## src/rtl/filter2d_ctrl_if.sv

```systemverilog
// Bundle of host, engine and result-memory signals for the 2D filter job controller.
// The slave side is the controller itself; the master side drives it.
interface filter2d_ctrl_if;
   logic        cfg_we;
   logic [3:0]  cfg_addr;
   logic [7:0]  cfg_wdata;
   logic        go;
   logic        busy;
   logic        done;
   logic        err;
   logic        h_write;
   logic [3:0]  h_idx;
   logic [7:0]  h_data;
   logic        f_start;
   logic        f_strb;
   logic [7:0]  f_data;
   logic        wr_en;
   logic [15:0] wr_addr;
   logic [7:0]  wr_data;

   modport slave (
      input  cfg_we, cfg_addr, cfg_wdata, go, f_strb, f_data,
      output busy, done, err, h_write, h_idx, h_data, f_start,
      output wr_en, wr_addr, wr_data
   );

   modport master (
      output cfg_we, cfg_addr, cfg_wdata, go, f_strb, f_data,
      input  busy, done, err, h_write, h_idx, h_data, f_start,
      input  wr_en, wr_addr, wr_data
   );
endinterface

```

## src/rtl/filter2d_ctrl.sv

```systemverilog
// Job controller for the 3x3 filter engine: shadow coefficients, serial
// coefficient load, engine start, raster-order result writes and completion.
module filter2d_ctrl #(
   parameter int IMG_W = 256,
   parameter int IMG_H = 256,
   parameter int NTAP  = 9
) (
   input logic           clk,
   input logic           rstn,
   filter2d_ctrl_if.slave bus
);

   localparam logic [2:0] IDLE  = 3'd0;
   localparam logic [2:0] LOAD  = 3'd1;
   localparam logic [2:0] START = 3'd2;
   localparam logic [2:0] RUN   = 3'd3;
   localparam logic [2:0] DONE  = 3'd4;

   localparam logic [3:0]  LAST_TAP = 4'(NTAP - 1);
   localparam logic [16:0] LAST_PIX = 17'(IMG_W * IMG_H - 1);

   // Reset kernel of the engine; the shadow starts out matching it.
   function automatic logic [7:0] def_coef(input int i);
      if (i == 4)
         return 8'h20;
      else if ((i % 2) == 1)
         return 8'h10;
      else
         return 8'h08;
   endfunction

   logic [2:0]  state_q, state_d;
   logic [3:0]  h_idx_q, h_idx_d;
   logic [7:0]  h_data_q, h_data_d;
   logic        h_write_q, h_write_d;
   logic        f_start_q, f_start_d;
   logic [16:0] cnt_q, cnt_d;
   logic        wr_en_q, wr_en_d;
   logic [15:0] wr_addr_q, wr_addr_d;
   logic [7:0]  wr_data_q, wr_data_d;
   logic        err_q, err_d;
   logic [7:0]  shadow_q [NTAP];
   logic [7:0]  shadow_d [NTAP];

   // Next-state logic: shadow writes, FSM sequencing and registered outputs.
   always_comb begin
      state_d   = state_q;
      h_idx_d   = h_idx_q;
      h_data_d  = h_data_q;
      h_write_d = h_write_q;
      f_start_d = 1'b0;
      cnt_d     = cnt_q;
      wr_en_d   = 1'b0;
      wr_addr_d = wr_addr_q;
      wr_data_d = wr_data_q;
      shadow_d  = shadow_q;
      err_d     = (bus.go || bus.cfg_we) && (state_q != IDLE);

      // Shadow write lands before the go in the same cycle is acted on.
      if (bus.cfg_we && state_q == IDLE && bus.cfg_addr <= LAST_TAP)
         shadow_d[bus.cfg_addr] = bus.cfg_wdata;

      unique case (state_q)
         IDLE: begin
            if (bus.go) begin
               state_d   = LOAD;
               h_write_d = 1'b1;
               h_idx_d   = 4'd0;
               h_data_d  = shadow_d[0];
            end
         end
         LOAD: begin
            if (h_idx_q == LAST_TAP) begin
               h_write_d = 1'b0;
               f_start_d = 1'b1;
               state_d   = START;
            end else begin
               h_idx_d  = h_idx_q + 4'd1;
               h_data_d = shadow_q[h_idx_q + 4'd1];
            end
         end
         START: begin
            cnt_d   = '0;
            state_d = RUN;
         end
         RUN: begin
            if (bus.f_strb) begin
               wr_en_d   = 1'b1;
               wr_data_d = bus.f_data;
               wr_addr_d = cnt_q[15:0];
               cnt_d     = cnt_q + 17'd1;
               if (cnt_q == LAST_PIX)
                  state_d = DONE;
            end
         end
         DONE: begin
            state_d = IDLE;
         end
         default: begin
            state_d = IDLE;
         end
      endcase
   end

   // State registers; reset restores the shadow to the engine kernel.
   always_ff @(posedge clk or negedge rstn) begin
      if (!rstn) begin
         state_q   <= IDLE;
         h_idx_q   <= '0;
         h_data_q  <= '0;
         h_write_q <= 1'b0;
         f_start_q <= 1'b0;
         cnt_q     <= '0;
         wr_en_q   <= 1'b0;
         wr_addr_q <= '0;
         wr_data_q <= '0;
         err_q     <= 1'b0;
         for (int i = 0; i < NTAP; i++)
            shadow_q[i] <= def_coef(i);
      end else begin
         state_q   <= state_d;
         h_idx_q   <= h_idx_d;
         h_data_q  <= h_data_d;
         h_write_q <= h_write_d;
         f_start_q <= f_start_d;
         cnt_q     <= cnt_d;
         wr_en_q   <= wr_en_d;
         wr_addr_q <= wr_addr_d;
         wr_data_q <= wr_data_d;
         err_q     <= err_d;
         shadow_q  <= shadow_d;
      end
   end

   assign bus.busy    = (state_q != IDLE);
   assign bus.done    = (state_q == DONE);
   assign bus.err     = err_q;
   assign bus.h_write = h_write_q;
   assign bus.h_idx   = h_idx_q;
   assign bus.h_data  = h_data_q;
   assign bus.f_start = f_start_q;
   assign bus.wr_en   = wr_en_q;
   assign bus.wr_addr = wr_addr_q;
   assign bus.wr_data = wr_data_q;

endmodule

```

## src/flat_wrapper.sv

```systemverilog
// flat-port wrapper written by rule: the top's interface ports become plain ports
module filter2d_ctrl_flat 
#(
   parameter int IMG_W = 256,
   parameter int IMG_H = 256,
   parameter int NTAP  = 9
)
  (clk, rstn, bus_cfg_we, bus_cfg_addr, bus_cfg_wdata, bus_go, bus_f_strb, bus_f_data, bus_busy, bus_done, bus_err, bus_h_write, bus_h_idx, bus_h_data, bus_f_start, bus_wr_en, bus_wr_addr, bus_wr_data);
  filter2d_ctrl_if bus_i ();
  input logic clk;
  input logic rstn;
  input wire logic [$bits(bus_i.cfg_we)-1:0] bus_cfg_we;
  input wire logic [$bits(bus_i.cfg_addr)-1:0] bus_cfg_addr;
  input wire logic [$bits(bus_i.cfg_wdata)-1:0] bus_cfg_wdata;
  input wire logic [$bits(bus_i.go)-1:0] bus_go;
  input wire logic [$bits(bus_i.f_strb)-1:0] bus_f_strb;
  input wire logic [$bits(bus_i.f_data)-1:0] bus_f_data;
  output wire logic [$bits(bus_i.busy)-1:0] bus_busy;
  output wire logic [$bits(bus_i.done)-1:0] bus_done;
  output wire logic [$bits(bus_i.err)-1:0] bus_err;
  output wire logic [$bits(bus_i.h_write)-1:0] bus_h_write;
  output wire logic [$bits(bus_i.h_idx)-1:0] bus_h_idx;
  output wire logic [$bits(bus_i.h_data)-1:0] bus_h_data;
  output wire logic [$bits(bus_i.f_start)-1:0] bus_f_start;
  output wire logic [$bits(bus_i.wr_en)-1:0] bus_wr_en;
  output wire logic [$bits(bus_i.wr_addr)-1:0] bus_wr_addr;
  output wire logic [$bits(bus_i.wr_data)-1:0] bus_wr_data;
  assign bus_i.cfg_we = bus_cfg_we;
  assign bus_i.cfg_addr = bus_cfg_addr;
  assign bus_i.cfg_wdata = bus_cfg_wdata;
  assign bus_i.go = bus_go;
  assign bus_i.f_strb = bus_f_strb;
  assign bus_i.f_data = bus_f_data;
  assign bus_busy = bus_i.busy;
  assign bus_done = bus_i.done;
  assign bus_err = bus_i.err;
  assign bus_h_write = bus_i.h_write;
  assign bus_h_idx = bus_i.h_idx;
  assign bus_h_data = bus_i.h_data;
  assign bus_f_start = bus_i.f_start;
  assign bus_wr_en = bus_i.wr_en;
  assign bus_wr_addr = bus_i.wr_addr;
  assign bus_wr_data = bus_i.wr_data;
  filter2d_ctrl #(.IMG_W(IMG_W), .IMG_H(IMG_H), .NTAP(NTAP)) u_core (.clk(clk), .rstn(rstn), .bus(bus_i));
endmodule
```

## config.mk

```make
export PLATFORM = ihp-sg13g2
export DESIGN_NAME = filter2d_ctrl_flat
export DESIGN_NICKNAME = d
export VERILOG_FILES = /design/src/rtl/filter2d_ctrl_if.sv /design/src/rtl/filter2d_ctrl.sv /design/src/flat_wrapper.sv
export SDC_FILE = /design/constraint.sdc
export NUM_CORES = 1
export LEC_CHECK = 0
export CORE_ASPECT_RATIO = 0.75
export CORE_UTILIZATION = 50
export DETAILED_ROUTE_END_ITERATION = 16
export DONT_BUFFER_PORTS = 1
export PLACE_DENSITY_LB_ADDON = 0.05
export SETUP_SLACK_MARGIN = 0.3
export SYNTH_ARGS = -nofsm -noshare
export SYNTH_HDL_FRONTEND = slang
export SYNTH_SLANG_ARGS = --single-unit
```

## constraint.sdc

```tcl
create_clock -name clk -period 1.5 [get_ports clk]
set_input_delay 0 -clock clk [delete_from_list [all_inputs] [get_ports clk]]
set_output_delay 0 -clock clk [all_outputs]
set_load 0.01 [all_outputs]
```

Word-level counts from Yosys, hierarchy flattened
Index checks and enable logic that the tools add are counted.
{"block": "classes", "mux": 27, "reduce_logical": 14, "magnitude_cmp": 4, "bitwise": 2, "add_sub_neg": 2, "eq_ne": 11}
{"operator": "bitwise mux 72 bit", "n": 1}
{"operator": "2-to-1 mux 72 bit", "n": 1}
{"operator": "2-to-1 mux 8 bit", "n": 5}
{"operator": "one-hot mux 17 bit (2 select lines)", "n": 1}
{"operator": "binary-select mux 8 bit (select 4 bit)", "n": 1}
{"operator": "demux 8 bit (select 4 bit)", "n": 1}
{"operator": "adder 17 x 1 -> 17 bit, second input constant", "n": 1}
{"operator": "== test 17 x 16 -> 1 bit, second input constant", "n": 1}
{"operator": "2-to-1 mux 17 bit", "n": 1}
{"operator": "one-hot mux 8 bit (2 select lines)", "n": 1}
{"operator": "2-to-1 mux 3 bit", "n": 4}
{"operator": "one-hot mux 3 bit (4 select lines)", "n": 1}
{"operator": "greater-or-equal comparator 5 bit, second input constant", "n": 2}
{"operator": "NOT 4 -> 5 bit", "n": 2}
{"operator": "2-to-1 mux 4 bit", "n": 2}
{"operator": "one-hot mux 4 bit (2 select lines)", "n": 1}
{"operator": "== test 3 x 2 -> 1 bit, second input constant", "n": 2}
{"operator": "2-to-1 mux 1 bit", "n": 6}
{"operator": "inequality test 2 bit, second input constant", "n": 3}
{"operator": "AND reduction 3 bit", "n": 2}
{"operator": "less-than comparator 5 x 1 -> 1 bit, second input constant", "n": 1}
{"operator": "adder 4 x 1 -> 4 bit, second input constant", "n": 1}
{"operator": "== test 4 bit, second input constant", "n": 1}
{"operator": "less-or-equal comparator 4 bit, second input constant", "n": 1}
{"operator": "11 further kinds", "n": 17}
{"block": "word_totals", "output_inout_bits": 42, "register_bits": 132}

Depth between registers and ports, before layout
Gate-level depths: netlist (run 1).
{"block": "logic_depth", "depth_word": 9, "mapped_depth": 8, "mapped_depth_nobuf": 5}

Worst setup path before layout (run 1)
Ideal clock, no wire load.
{"block": "synth_path", "kind": "register to register", "startpoint": "reg u_core.cnt_q[1]", "endpoint": "reg u_core.state_q[1]", "arrival_ns": 1.046, "t_required_ns": 1.381, "setup_ns": 0.119, "path_stages_with_launch": 8, "n_path_buf": 2, "synth_period_minus_slack_ns": 1.165, "setup_slack_ns": 0.335, "path_cell_list": "dfrbpq_1 -> buf_8 -> and4_1 -> buf_8 -> nand4_1 -> nor3_2 -> nand4_1 -> a21o_1"}
{"block": "synth_between", "elab_chain_len": 3}
{"element": "start: declaration", "line": "filter2d_ctrl.sv:37", "text": "logic [16:0] cnt_q, cnt_d;"}
{"element": "start signal: assignment", "line": "filter2d_ctrl.sv:126", "text": "cnt_q <= cnt_d;"}
{"element": "== test 17 x 16 -> 1 bit", "line": "filter2d_ctrl.sv:92", "text": "if (cnt_q == LAST_PIX)"}
{"element": "inequality test 2 x 1 -> 1 bit (no line)"}
{"element": "AND reduction 4 bit (no line)"}
{"element": "end signal: assignment", "line": "filter2d_ctrl.sv:121", "text": "state_q <= state_d;"}
{"element": "end: declaration", "line": "filter2d_ctrl.sv:32", "text": "logic [2:0] state_q, state_d;"}
Every way passes these cells.
A chain may end at the register's enable or synchronous reset.

Final worst setup path (run 1)
{"block": "layout_path", "startpoint": "reg u_core.h_idx_q[1], in the netlist u_core.bus.h_idx[1]", "endpoint": "reg u_core.h_data_q[4], in the netlist u_core.bus.h_data[4]"}
{"block": "layout_between", "elab_chain_len": 7}
{"element": "start: declaration", "line": "filter2d_ctrl.sv:33", "text": "logic [3:0] h_idx_q, h_idx_d;"}
{"element": "start signal: assignment", "line": "filter2d_ctrl.sv:122", "text": "h_idx_q <= h_idx_d;"}
{"element": "adder 4 x 1 -> 4 bit", "line": "filter2d_ctrl.sv:79", "text": "h_data_d = shadow_q[h_idx_q + 4'd1];"}
{"element": "NOT 4 -> 5 bit (not written as such)", "line": "filter2d_ctrl.sv:79"}
{"element": "binary-select mux 8 bit (select 4 bit)", "line": "filter2d_ctrl.sv:79"}
{"element": "2-to-1 mux 8 bit (not written as such) (2 in a row)", "line": "filter2d_ctrl.sv:79"}
{"element": "2-to-1 mux 8 bit", "line": "filter2d_ctrl.sv:73", "text": "if (h_idx_q == LAST_TAP) begin"}
{"element": "one-hot mux 8 bit (2 select lines)", "line": "filter2d_ctrl.sv:63", "text": "unique case (state_q)"}
{"element": "end signal: assignment", "line": "filter2d_ctrl.sv:123", "text": "h_data_q <= h_data_d;"}
{"element": "end: declaration", "line": "filter2d_ctrl.sv:34", "text": "logic [7:0] h_data_q, h_data_d;"}
Several ways; a longest one is shown, not always the timed one. The select of a mux whose other input is x is not followed.

==> impl_metrics.env, run 1 <==
export IMPL_outcome="finished with violations"
export IMPL_violations="hold timing, fanout limit"
export IMPL_die_w_um=212.0
export IMPL_diodes=0
export IMPL_hold_class="input port to async pin"
export IMPL_max_slew_margin_rel=0.8949
export IMPL_synth_most_common_cell="dfrbpq_1"
export IMPL_synth_top_area_frac=0.5505
export IMPL_first_global_vias=4900
export IMPL_cap_violations=0
export IMPL_syn_nets=609
export IMPL_yosysWarnings=1
export IMPL_crit_path_end_kind="flip-flop"
export IMPL_clock_sinks=132
export IMPL_vias=4561
export IMPL_cts_root_buf="buf_8"
export IMPL_post_route_util=0.6204
export IMPL_worstPathRequired_ns=1.74
export IMPL_slew_violations=0
export IMPL_critPathLaunchType="flip-flop"
export IMPL_overflow=0
export IMPL_cp_arrival_ns=1.48
export IMPL_path_clk_slew_ns=0.03
export IMPL_grt_setup_unrepaired="true"
export IMPL_fin_hold_ws_ns=-0.2508
export IMPL_ir_drop_mv=26.51
export IMPL_drive_above_1_share=0.1744
export IMPL_ys_types=35
export IMPL_period_share=0.8253
export IMPL_core_sq_um=22700
export IMPL_gp_congestion=0.5193
export IMPL_slowest_delay_ns=0.26
export IMPL_pre_cts_slack_ns=0.1261
export IMPL_cts_made_buffers=49
export IMPL_grt_usage=0.08484
export IMPL_vias_per_cell=6.629
export IMPL_drt_pass1_iterations=4
export IMPL_syn_area_sq_um=11750
export IMPL_stdcell_count=688
export IMPL_dpl_instance_area_sq_um=11620
export IMPL_setup_tns_ns=0
export IMPL_wire_per_inst_um=32.88
export IMPL_cellLeakagePower_nw=654.2
export IMPL_ff_latch_area_sq_um=6488
export IMPL_syn_inst=584
export IMPL_num_io_pins=67
export IMPL_cts_tree="built"
export IMPL_critical_path_top_delay_family="multiplexers"
export IMPL_synthTopCellsByArea="dfrbpq_1 (55%), mux2_1 (16%), o21ai_1 (4.3%)"
export IMPL_period_needed_ns=1.238
export IMPL_syn2layout_area_growth_pct=19.91
export IMPL_wl_um=22620
export IMPL_portBuffers=0
export IMPL_powerDensity_nw_per_um2=876.0
export IMPL_synth_seq_cells=132
export IMPL_multi_input_comb_area_sq_um=4705
export IMPL_clock_latency_ns=0.37
export IMPL_clock_fmax_ghz=0.8078
export IMPL_cp_buffers_inverters=1
export IMPL_finish_instance_area_sq_um=14090
export IMPL_nets=711
export IMPL_setup_viol_count_final=0
export IMPL_dp_cells=577
export IMPL_path_class="flip-flop to flip-flop"
export IMPL_seq_area_frac_synth=0.5505
export IMPL_yosys_area_top_type="dfrbpq_1"
export IMPL_cts_buffer_depth=3
export IMPL_grt_pass1_wl_um=34470
export IMPL_worstMarginPinSlew_ns=0.2636
export IMPL_taps=0
export IMPL_synthFlopType="dfrbpq_1"
export IMPL_ant_nets=0
export IMPL_path_cells="buf_2 -> mux2_1 -> mux4_1 -> nor4_1 -> a221oi_1 -> nor2_1"
export IMPL_fillerInstances=1074
export IMPL_drc=0
export IMPL_h_tree_depth=5
export IMPL_fanout_violations=1
export IMPL_synth_commonest_cells="dfrbpq_1 (132), mux2_1 (103), o21ai_1 (56)"
export IMPL_worst_path_max_fanout=7
export IMPL_die_area_sq_um=35560
export IMPL_finClkSkew_ns=0.006593
export IMPL_finalWorstSetupSlack_ns=0.2620
export IMPL_grt_max_degree=133
export IMPL_drtIter0Drc=191
export IMPL_finalPower_mw=12.34
export IMPL_crit_path_top_delay_cell="dfrbpq_2"
export IMPL_syn_area_per_cell_sq_um=20.11
export IMPL_die_h_um=167.7
export IMPL_hpwl_um=15080
export IMPL_row_count=34
export IMPL_grt_antenna_before_repair=0
export IMPL_hold_violations=132
export IMPL_start_util=0.5174
[sequential cells by signal, indices dropped and copies added, names as in the netlist]
| name | cells |
|---|---|
| u_core.cnt_q | 17 |
| u_core.bus.wr_en | 1 |
| u_core.bus.err | 1 |
| u_core.state_q | 3 |
| u_core.bus.h_data | 8 |
| u_core.bus.wr_data | 8 |
| u_core.bus.h_write | 1 |
| u_core.shadow_q | 72 |
| u_core.bus.h_idx | 4 |
| u_core.bus.f_start | 1 |
| u_core.bus.wr_addr | 16 |
[timing repair]
action | 4_1_cts | 5_1_grt
endpoints found under the hold margin | 230 | 139
setup endpoints to repair | 106 | 92
hold buffers | 25 | 2
pin swaps | 12 | 16
setup buffers | 11 | 14
gates resized for setup | 29 | 34
[layer usage]
layer	GRT usage	wire, um
Metal3	0.1564	11810
Metal5	0	0
Metal4	0	242
Metal2	0.1849	10570
[cells in the final DEF (no fill, tap or decap), drive strengths merged, types with 4 or more instances in the layout]
cell type,count
nand3,17
a21oi,29
nor2,28
o21ai,56
buf,126
a221oi,4
a21o,19
nand4,5
or2,5
inv,19
nand2,32
mux2,104
a22oi,15
nor2b,6
dfrbpq,132
and2,16
nor4,4
nor3,8
nand2b,12
dlygate4sd3,27
and3,6
nand3b,9
[power by group]
group          switching (mW)  internal [mW]
Sequential              0.355           5.54
Combinational            1.00          0.997
Clock                    1.28           3.16
Total                    2.64           9.70
[layout make-up]
type                       count  area share
sequential                   132      0.4606
clock buffer                  49      0.1068
clock inverter                 4    0.001546
inverter                      15    0.006054
timing repair buffer         104     0.09094
multi-input combinational    384      0.3340
[worst register-to-register path: stages (launching register included)]
cell	delay [ns]
dfrbpq_2	0.26
buf_2	0.14
mux2_1	0.17
mux4_1	0.23
nor4_1	0.16
a221oi_1	0.07
nor2_1	0.07
[final timing paths]
check / cells past startpoint / slack (ns) / start / endpoint
max: 6 / 0.26 / u_core.bus.h_idx[1] / u_core.bus.h_data[4]
max reg2reg: 6 / 0.26 / u_core.bus.h_idx[1] / u_core.bus.h_data[4]
min: 0 / -0.25 / rstn / u_core.shadow_q[25]
min in group clk: 5 / 0.01 / bus_f_strb / u_core.cnt_q[0]
max in group asynchronous: 0 / 1.67 / rstn / u_core.bus.h_data[3]
min reg2reg: 2 / 0.28 / u_core.shadow_q[59] / u_core.shadow_q[59]
[cell families after synthesis]
family	Yosys count	share of synthesized area
multiplexers	106	0.1673
flip-flops	132	0.5505
buffers and inverters	68	0.05422
AO/OA/AOI/OAI	123	0.1050
XOR/XNOR	2	0.002472
AND/OR/NAND/NOR	153	0.1205
Power figures use the tool's default switching activity.
==> run 2: changes to the inputs <==
clock period = 1.15 ns   (was 1.5 ns; I/O delays follow)
==> run 2 against run 1 <==
Net effect:
- the run ends with hold timing, fanout limit, setup timing unresolved
- sequential power is 30% higher
- largest cell class unchanged
- critical path type unchanged
- wire length is 6.6% higher
- largest power group unchanged
- sequential cell count is the same
- critical path depth stayed put
- power up 35%
==> impl_metrics.env, run 2 (synthesis gave the netlist of run 1 again) <==
export IMPL_outcome="finished with violations"
export IMPL_cap_violations=0
export IMPL_grt_setup_unrepaired="true"
export IMPL_cellLeakagePower_nw=622.5
export IMPL_gp_congestion=0.4599
export IMPL_path_common_cell="a21o_1"
export IMPL_finalWorstSetupSlack_ns=-0.06004
export IMPL_worst_path_max_fanout=5
export IMPL_clock_fmax_ghz=0.8264
export IMPL_crit_path_end_kind="flip-flop"
export IMPL_dpl_instance_area_sq_um=12170
export IMPL_grt_usage=0.09027
export IMPL_die_w_um=212.0
export IMPL_drive_above_1_share=0.2260
export IMPL_hpwl_um=16050
export IMPL_portBuffers=0
export IMPL_diodes=0
export IMPL_cts_buffer_depth=3
export IMPL_die_area_sq_um=35560
export IMPL_cts_root_buf="buf_8"
export IMPL_num_io_pins=67
export IMPL_vias=4867
export IMPL_dp_cells=623
export IMPL_period_share=1.052
export IMPL_first_global_vias=5231
export IMPL_finClkSkew_ns=0.006878
export IMPL_violations="hold timing, fanout limit, setup timing"
export IMPL_layout_common_cells="dfrbpq_1 (127), mux2_1 (103), buf_1 (67)"
export IMPL_stdcell_count=739
export IMPL_slowest_delay_ns=0.25
export IMPL_critPathLaunchType="flip-flop"
export IMPL_grt_max_degree=133
export IMPL_path_cells="buf_8 -> mux2_1 -> a21o_1 -> a221oi_1 -> o21ai_1 -> a21o_1"
export IMPL_period_needed_ns=1.210
export IMPL_path_class="flip-flop to flip-flop"
export IMPL_cp_arrival_ns=1.46
export IMPL_worstMarginPinSlew_ns=0.2586
export IMPL_crit_path_top_delay_cell="dfrbpq_2"
export IMPL_r2r_cells=6
export IMPL_path_clk_slew_ns=0.03
export IMPL_hold_violations=133
export IMPL_pre_cts_slack_ns=-0.07666
export IMPL_cts_tree="built"
export IMPL_wire_per_inst_um=32.63
export IMPL_cts_made_buffers=49
export IMPL_drt_pass1_iterations=4
export IMPL_setup_viol_count_final=10
export IMPL_drc=0
export IMPL_syn2layout_area_growth_pct=26.66
export IMPL_slew_violations=0
export IMPL_powerDensity_nw_per_um2=1122
export IMPL_hold_class="input port to async pin"
export IMPL_regMostFlops="u_core.shadow_q"
export IMPL_layout_commonest_cell="dfrbpq_1"
export IMPL_wl_um=24110
export IMPL_die_h_um=167.7
export IMPL_finish_instance_area_sq_um=14880
export IMPL_core_sq_um=22700
export IMPL_taps=0
export IMPL_fin_hold_ws_ns=-0.2493
export IMPL_start_util=0.5174
export IMPL_nets=762
export IMPL_clock_sinks=132
export IMPL_fanout_violations=2
export IMPL_ir_drop_mv=41.85
export IMPL_largest_reg_flops=72
export IMPL_max_slew_margin_rel=0.8969
export IMPL_grt_antenna_before_repair=0
export IMPL_row_count=34
export IMPL_ant_nets=0
export IMPL_worstPathRequired_ns=1.40
export IMPL_grt_pass1_wl_um=36780
export IMPL_h_tree_depth=5
export IMPL_overflow=0
export IMPL_clock_latency_ns=0.37
export IMPL_vias_per_cell=6.586
export IMPL_drtIter0Drc=256
-- run 2: layer usage --
layer	vias up	wire (um)	track usage
Metal1	2471	-	-
Metal2	2311	11360	0.2017
Metal3	83	12280	0.1626
Metal4	2	463	0
Metal5	-	7	0
-- run 2: per-stage QoR --
| step | setup TNS (ns) | power (mW) | hold WS [ns] | util |
|---|---|---|---|---|
| final | -0.2069 | 16.70 | -0.2493 | 0.6554 |
| after global routing | -2.661 | 17.31 | -0.2149 | 0.6554 |
| after CTS | -0.1303 | 16.61 | -0.2429 | 0.6463 |
| after detailed placement | -0.8233 | 10.32 | 0.08661 | 0.5362 |
| after global placement | -0.7028 | 10.26 | 0.08260 | 0.5362 |
| after floorplan | 0 | 9.727 | 0.08127 | - |
-- run 2: what timing repair did --
item	CTS	global route
endpoints found under the hold margin	229	144
pin swaps	23	13
setup buffers	28	7
hold buffers	22	1
setup endpoints to repair	132	134
resized for setup	76	17
-- run 2: area by class of cell --
class / count / area [sq um]
flip-flops and latches: 132 / 6476
clock buffers: 49 / 1504
clock inverters: 4 / 21.77
repair buffers: 155 / 1954
inverters: 15 / 108.9
fillers: 1034 / 7824
multi-input cells: 384 / 4814
-- run 2: worst paths after layout --
kind	from	to	slack (ns)
max in group asynchronous	rstn	u_core.shadow_q[16]	1.28
max	u_core.bus.h_idx[1]	u_core.bus.h_data[6]	-0.06
max reg2reg	u_core.bus.h_idx[1]	u_core.bus.h_data[6]	-0.06
min	rstn	u_core.shadow_q[58]	-0.25
min in group clk	bus_cfg_addr[0]	u_core.shadow_q[68]	-0.03
min reg2reg	u_core.shadow_q[60]	u_core.shadow_q[60]	0.29
-- run 2: critical path, delay by kind of cell, from the launching register on --
family	cells	cell delay (ns)
flops	1	0.25
compound gates	4	0.60
buf+inv	1	0.10
mux	1	0.15
-- run 2: power by group --
part | internal (mW) | switching, mW
Combinational | 1.70 | 1.55
Clock | 4.13 | 1.70
Sequential | 7.21 | 0.420
==> run 3: changes to the inputs <==
CELL_PAD_IN_SITES_DETAIL_PLACEMENT = 1   (was default)
CELL_PAD_IN_SITES_GLOBAL_PLACEMENT = 1   (was default)
==> run 3 against run 2 <==
Net effect:
- the run still ends with hold timing, fanout limit, setup timing unresolved
- non-clock buffer count increased by 46
- design area increased by 6.8%
- critical path depth increased by 1
- maximum frequency decreased by 5.9%
- first-iteration DRC count increased by 38%
- combinational power increased by 31%
- sequential share of layout area decreased by 2.8 points
- wire length increased by 25%
- clock skew increased by 0.0016 ns
- largest cell class unchanged
- highest routed layer is now Metal4
==> impl_metrics.env, run 3 (synthesis gave the netlist of run 1 again) <==
export IMPL_stdcell_count=786
export IMPL_vias=5287
export IMPL_hold_violations=133
export IMPL_layout_commonest_cell="dfrbpq_1"
export IMPL_startpoint="u_core.bus.h_idx[0]"
export IMPL_start_util=0.5174
export IMPL_layout_common_cells="dfrbpq_1 (126), mux2_1 (102), buf_1 (83)"
export IMPL_cts_tree="built"
export IMPL_post_route_util=0.7000
export IMPL_regMostFlops="u_core.shadow_q"
export IMPL_ant_nets=0
export IMPL_portBuffers=0
export IMPL_setup_viol_count_final=42
export IMPL_crit_path_top_delay_cell="dfrbpq_2"
export IMPL_clock_fmax_ghz=0.7778
export IMPL_overflow=0
export IMPL_reg2reg_from="u_core.bus.h_idx[0]"
export IMPL_grt_max_degree=133
export IMPL_cts_buffer_depth=3
export IMPL_setup_tns_ns=-1.731
export IMPL_cellLeakagePower_nw=498.9
export IMPL_gp_congestion=0.4567
export IMPL_core_sq_um=22700
export IMPL_finalWorstSetupSlack_ns=-0.1357
export IMPL_grt_setup_unrepaired="true"
export IMPL_drive_above_1_share=0.2761
export IMPL_clock_sinks=132
export IMPL_timing_rr_end="u_core.bus.h_data[2]"
export IMPL_critical_path_top_delay_family="simple AND/OR/NAND/NOR gates"
export IMPL_crit_path_end_kind="flip-flop"
export IMPL_drc=0
export IMPL_outcome="finished with violations"
export IMPL_path_clk_slew_ns=0.02
export IMPL_fin_hold_ws_ns=-0.2488
export IMPL_fillerInstances=1240
export IMPL_num_io_pins=67
export IMPL_first_global_vias=5652
export IMPL_period_share=1.118
export IMPL_cp_buffers_inverters=2
export IMPL_hpwl_um=17730
export IMPL_cap_violations=0
export IMPL_drt_pass1_iterations=4
export IMPL_drtIter0Drc=352
export IMPL_reg2reg_slack_ns=-0.14
export IMPL_ir_drop_mv=10.01
export IMPL_finClkSkew_ns=0.008437
export IMPL_dpl_instance_area_sq_um=12350
export IMPL_grt_usage=0.1060
export IMPL_holdBufCountCts=24
export IMPL_r2r_cells=7
export IMPL_period_needed_ns=1.286
export IMPL_grt_antenna_before_repair=0
export IMPL_clock_latency_ns=0.37
export IMPL_nets=808
export IMPL_slowest_delay_ns=0.19
export IMPL_finish_instance_area_sq_um=15890
export IMPL_slew_violations=0
export IMPL_h_tree_depth=5
export IMPL_cp_arrival_ns=1.52
export IMPL_die_h_um=167.7
export IMPL_violations="hold timing, fanout limit, setup timing"
export IMPL_die_w_um=212.0
export IMPL_taps=0
export IMPL_wire_per_inst_um=38.21
export IMPL_worstPathRequired_ns=1.38
export IMPL_die_area_sq_um=35560
export IMPL_grt_pass1_wl_um=42620
export IMPL_path_class="flip-flop to flip-flop"
export IMPL_wl_um=30030
export IMPL_syn2layout_area_growth_pct=35.28
export IMPL_path_cells="buf_8 -> nand3_1 -> xnor2_1 -> nor2_1 -> buf_2 -> nand2_1 -> o21ai_1"
export IMPL_critPathLaunchType="flip-flop"
export IMPL_cts_root_buf="buf_8"
export IMPL_row_count=34
export IMPL_pre_cts_slack_ns=-0.05546
export IMPL_max_slew_margin_rel=0.8935
export IMPL_worstMarginPinSlew_ns=0.2670
export IMPL_hold_class="input port to async pin"
export IMPL_worst_path_max_fanout=6
export IMPL_powerDensity_nw_per_um2=1120
export IMPL_cts_made_buffers=49
export IMPL_dp_cells=635
export IMPL_diodes=0
export IMPL_fanout_violations=1
export IMPL_vias_per_cell=6.726
export IMPL_largest_reg_flops=72
-- run 3: metrics by stage --
step                total power, mW  hold WS (ns)
floorplan                     9.727       0.08127
global placement              10.41       0.08289
detailed placement            10.50       0.08760
CTS                           17.24       -0.2038
global route                  18.39       -0.2253
finish                        17.80       -0.2488
-- run 3: worst max-delay path by stage --
stage	to	slack (ns)	depth (start not counted)
4_1_cts	u_core.cnt_q[13]	-0.006	7
2_1_floorplan	u_core.state_q[1]	0.05	7
5_1_grt	u_core.cnt_q[3]	-0.17	13
6_report	u_core.bus.h_data[2]	-0.14	7
3_5_place_dp	u_core.bus.h_data[2]	-0.06	7
3_3_place_gp	u_core.bus.h_data[7]	-0.05	7
-- run 3: final cells by class --
cell class	instances	area, sq um	share of cell area
Clock buffer	50	1511	0.09511
Timing Repair Buffer	201	2887	0.1817
Sequential cell	132	6477	0.4076
Multi-Input combinational cell	384	4877	0.3069
Inverter	15	116.1	0.007308
Clock inverter	4	21.77	0.001370
-- run 3: report_power, final --
part | internal [mW] | switching (mW)
Combinational | 2.33 | 1.94
Sequential | 7.21 | 0.419
Clock | 4.14 | 1.77
Total | 13.7 | 4.13
-- run 3: per-layer routing --
layer,vias up,wire (um),track usage
Metal5,-,0,0
Metal4,0,498,0
Metal3,97,14350,0.1822
Metal2,2616,15180,0.2479
Metal1,2574,-,-
-- run 3: what timing repair did --
| item | 4_1_cts | 5_1_grt |
|---|---|---|
| gates resized for setup | 110 | 48 |
| endpoints found under the setup margin | 133 | 134 |
| hold endpoints to repair | 224 | 134 |
| pin swaps | 40 | 33 |
| setup buffers | 41 | 26 |
-- run 3: worst register-to-register path, stage by stage (launching register included) --
cell and delay (ns):
dfrbpq_2 0.19, buf_8 0.08, nand3_1 0.17, xnor2_1 0.19
nor2_1 0.15, buf_2 0.16, nand2_1 0.11, o21ai_1 0.11
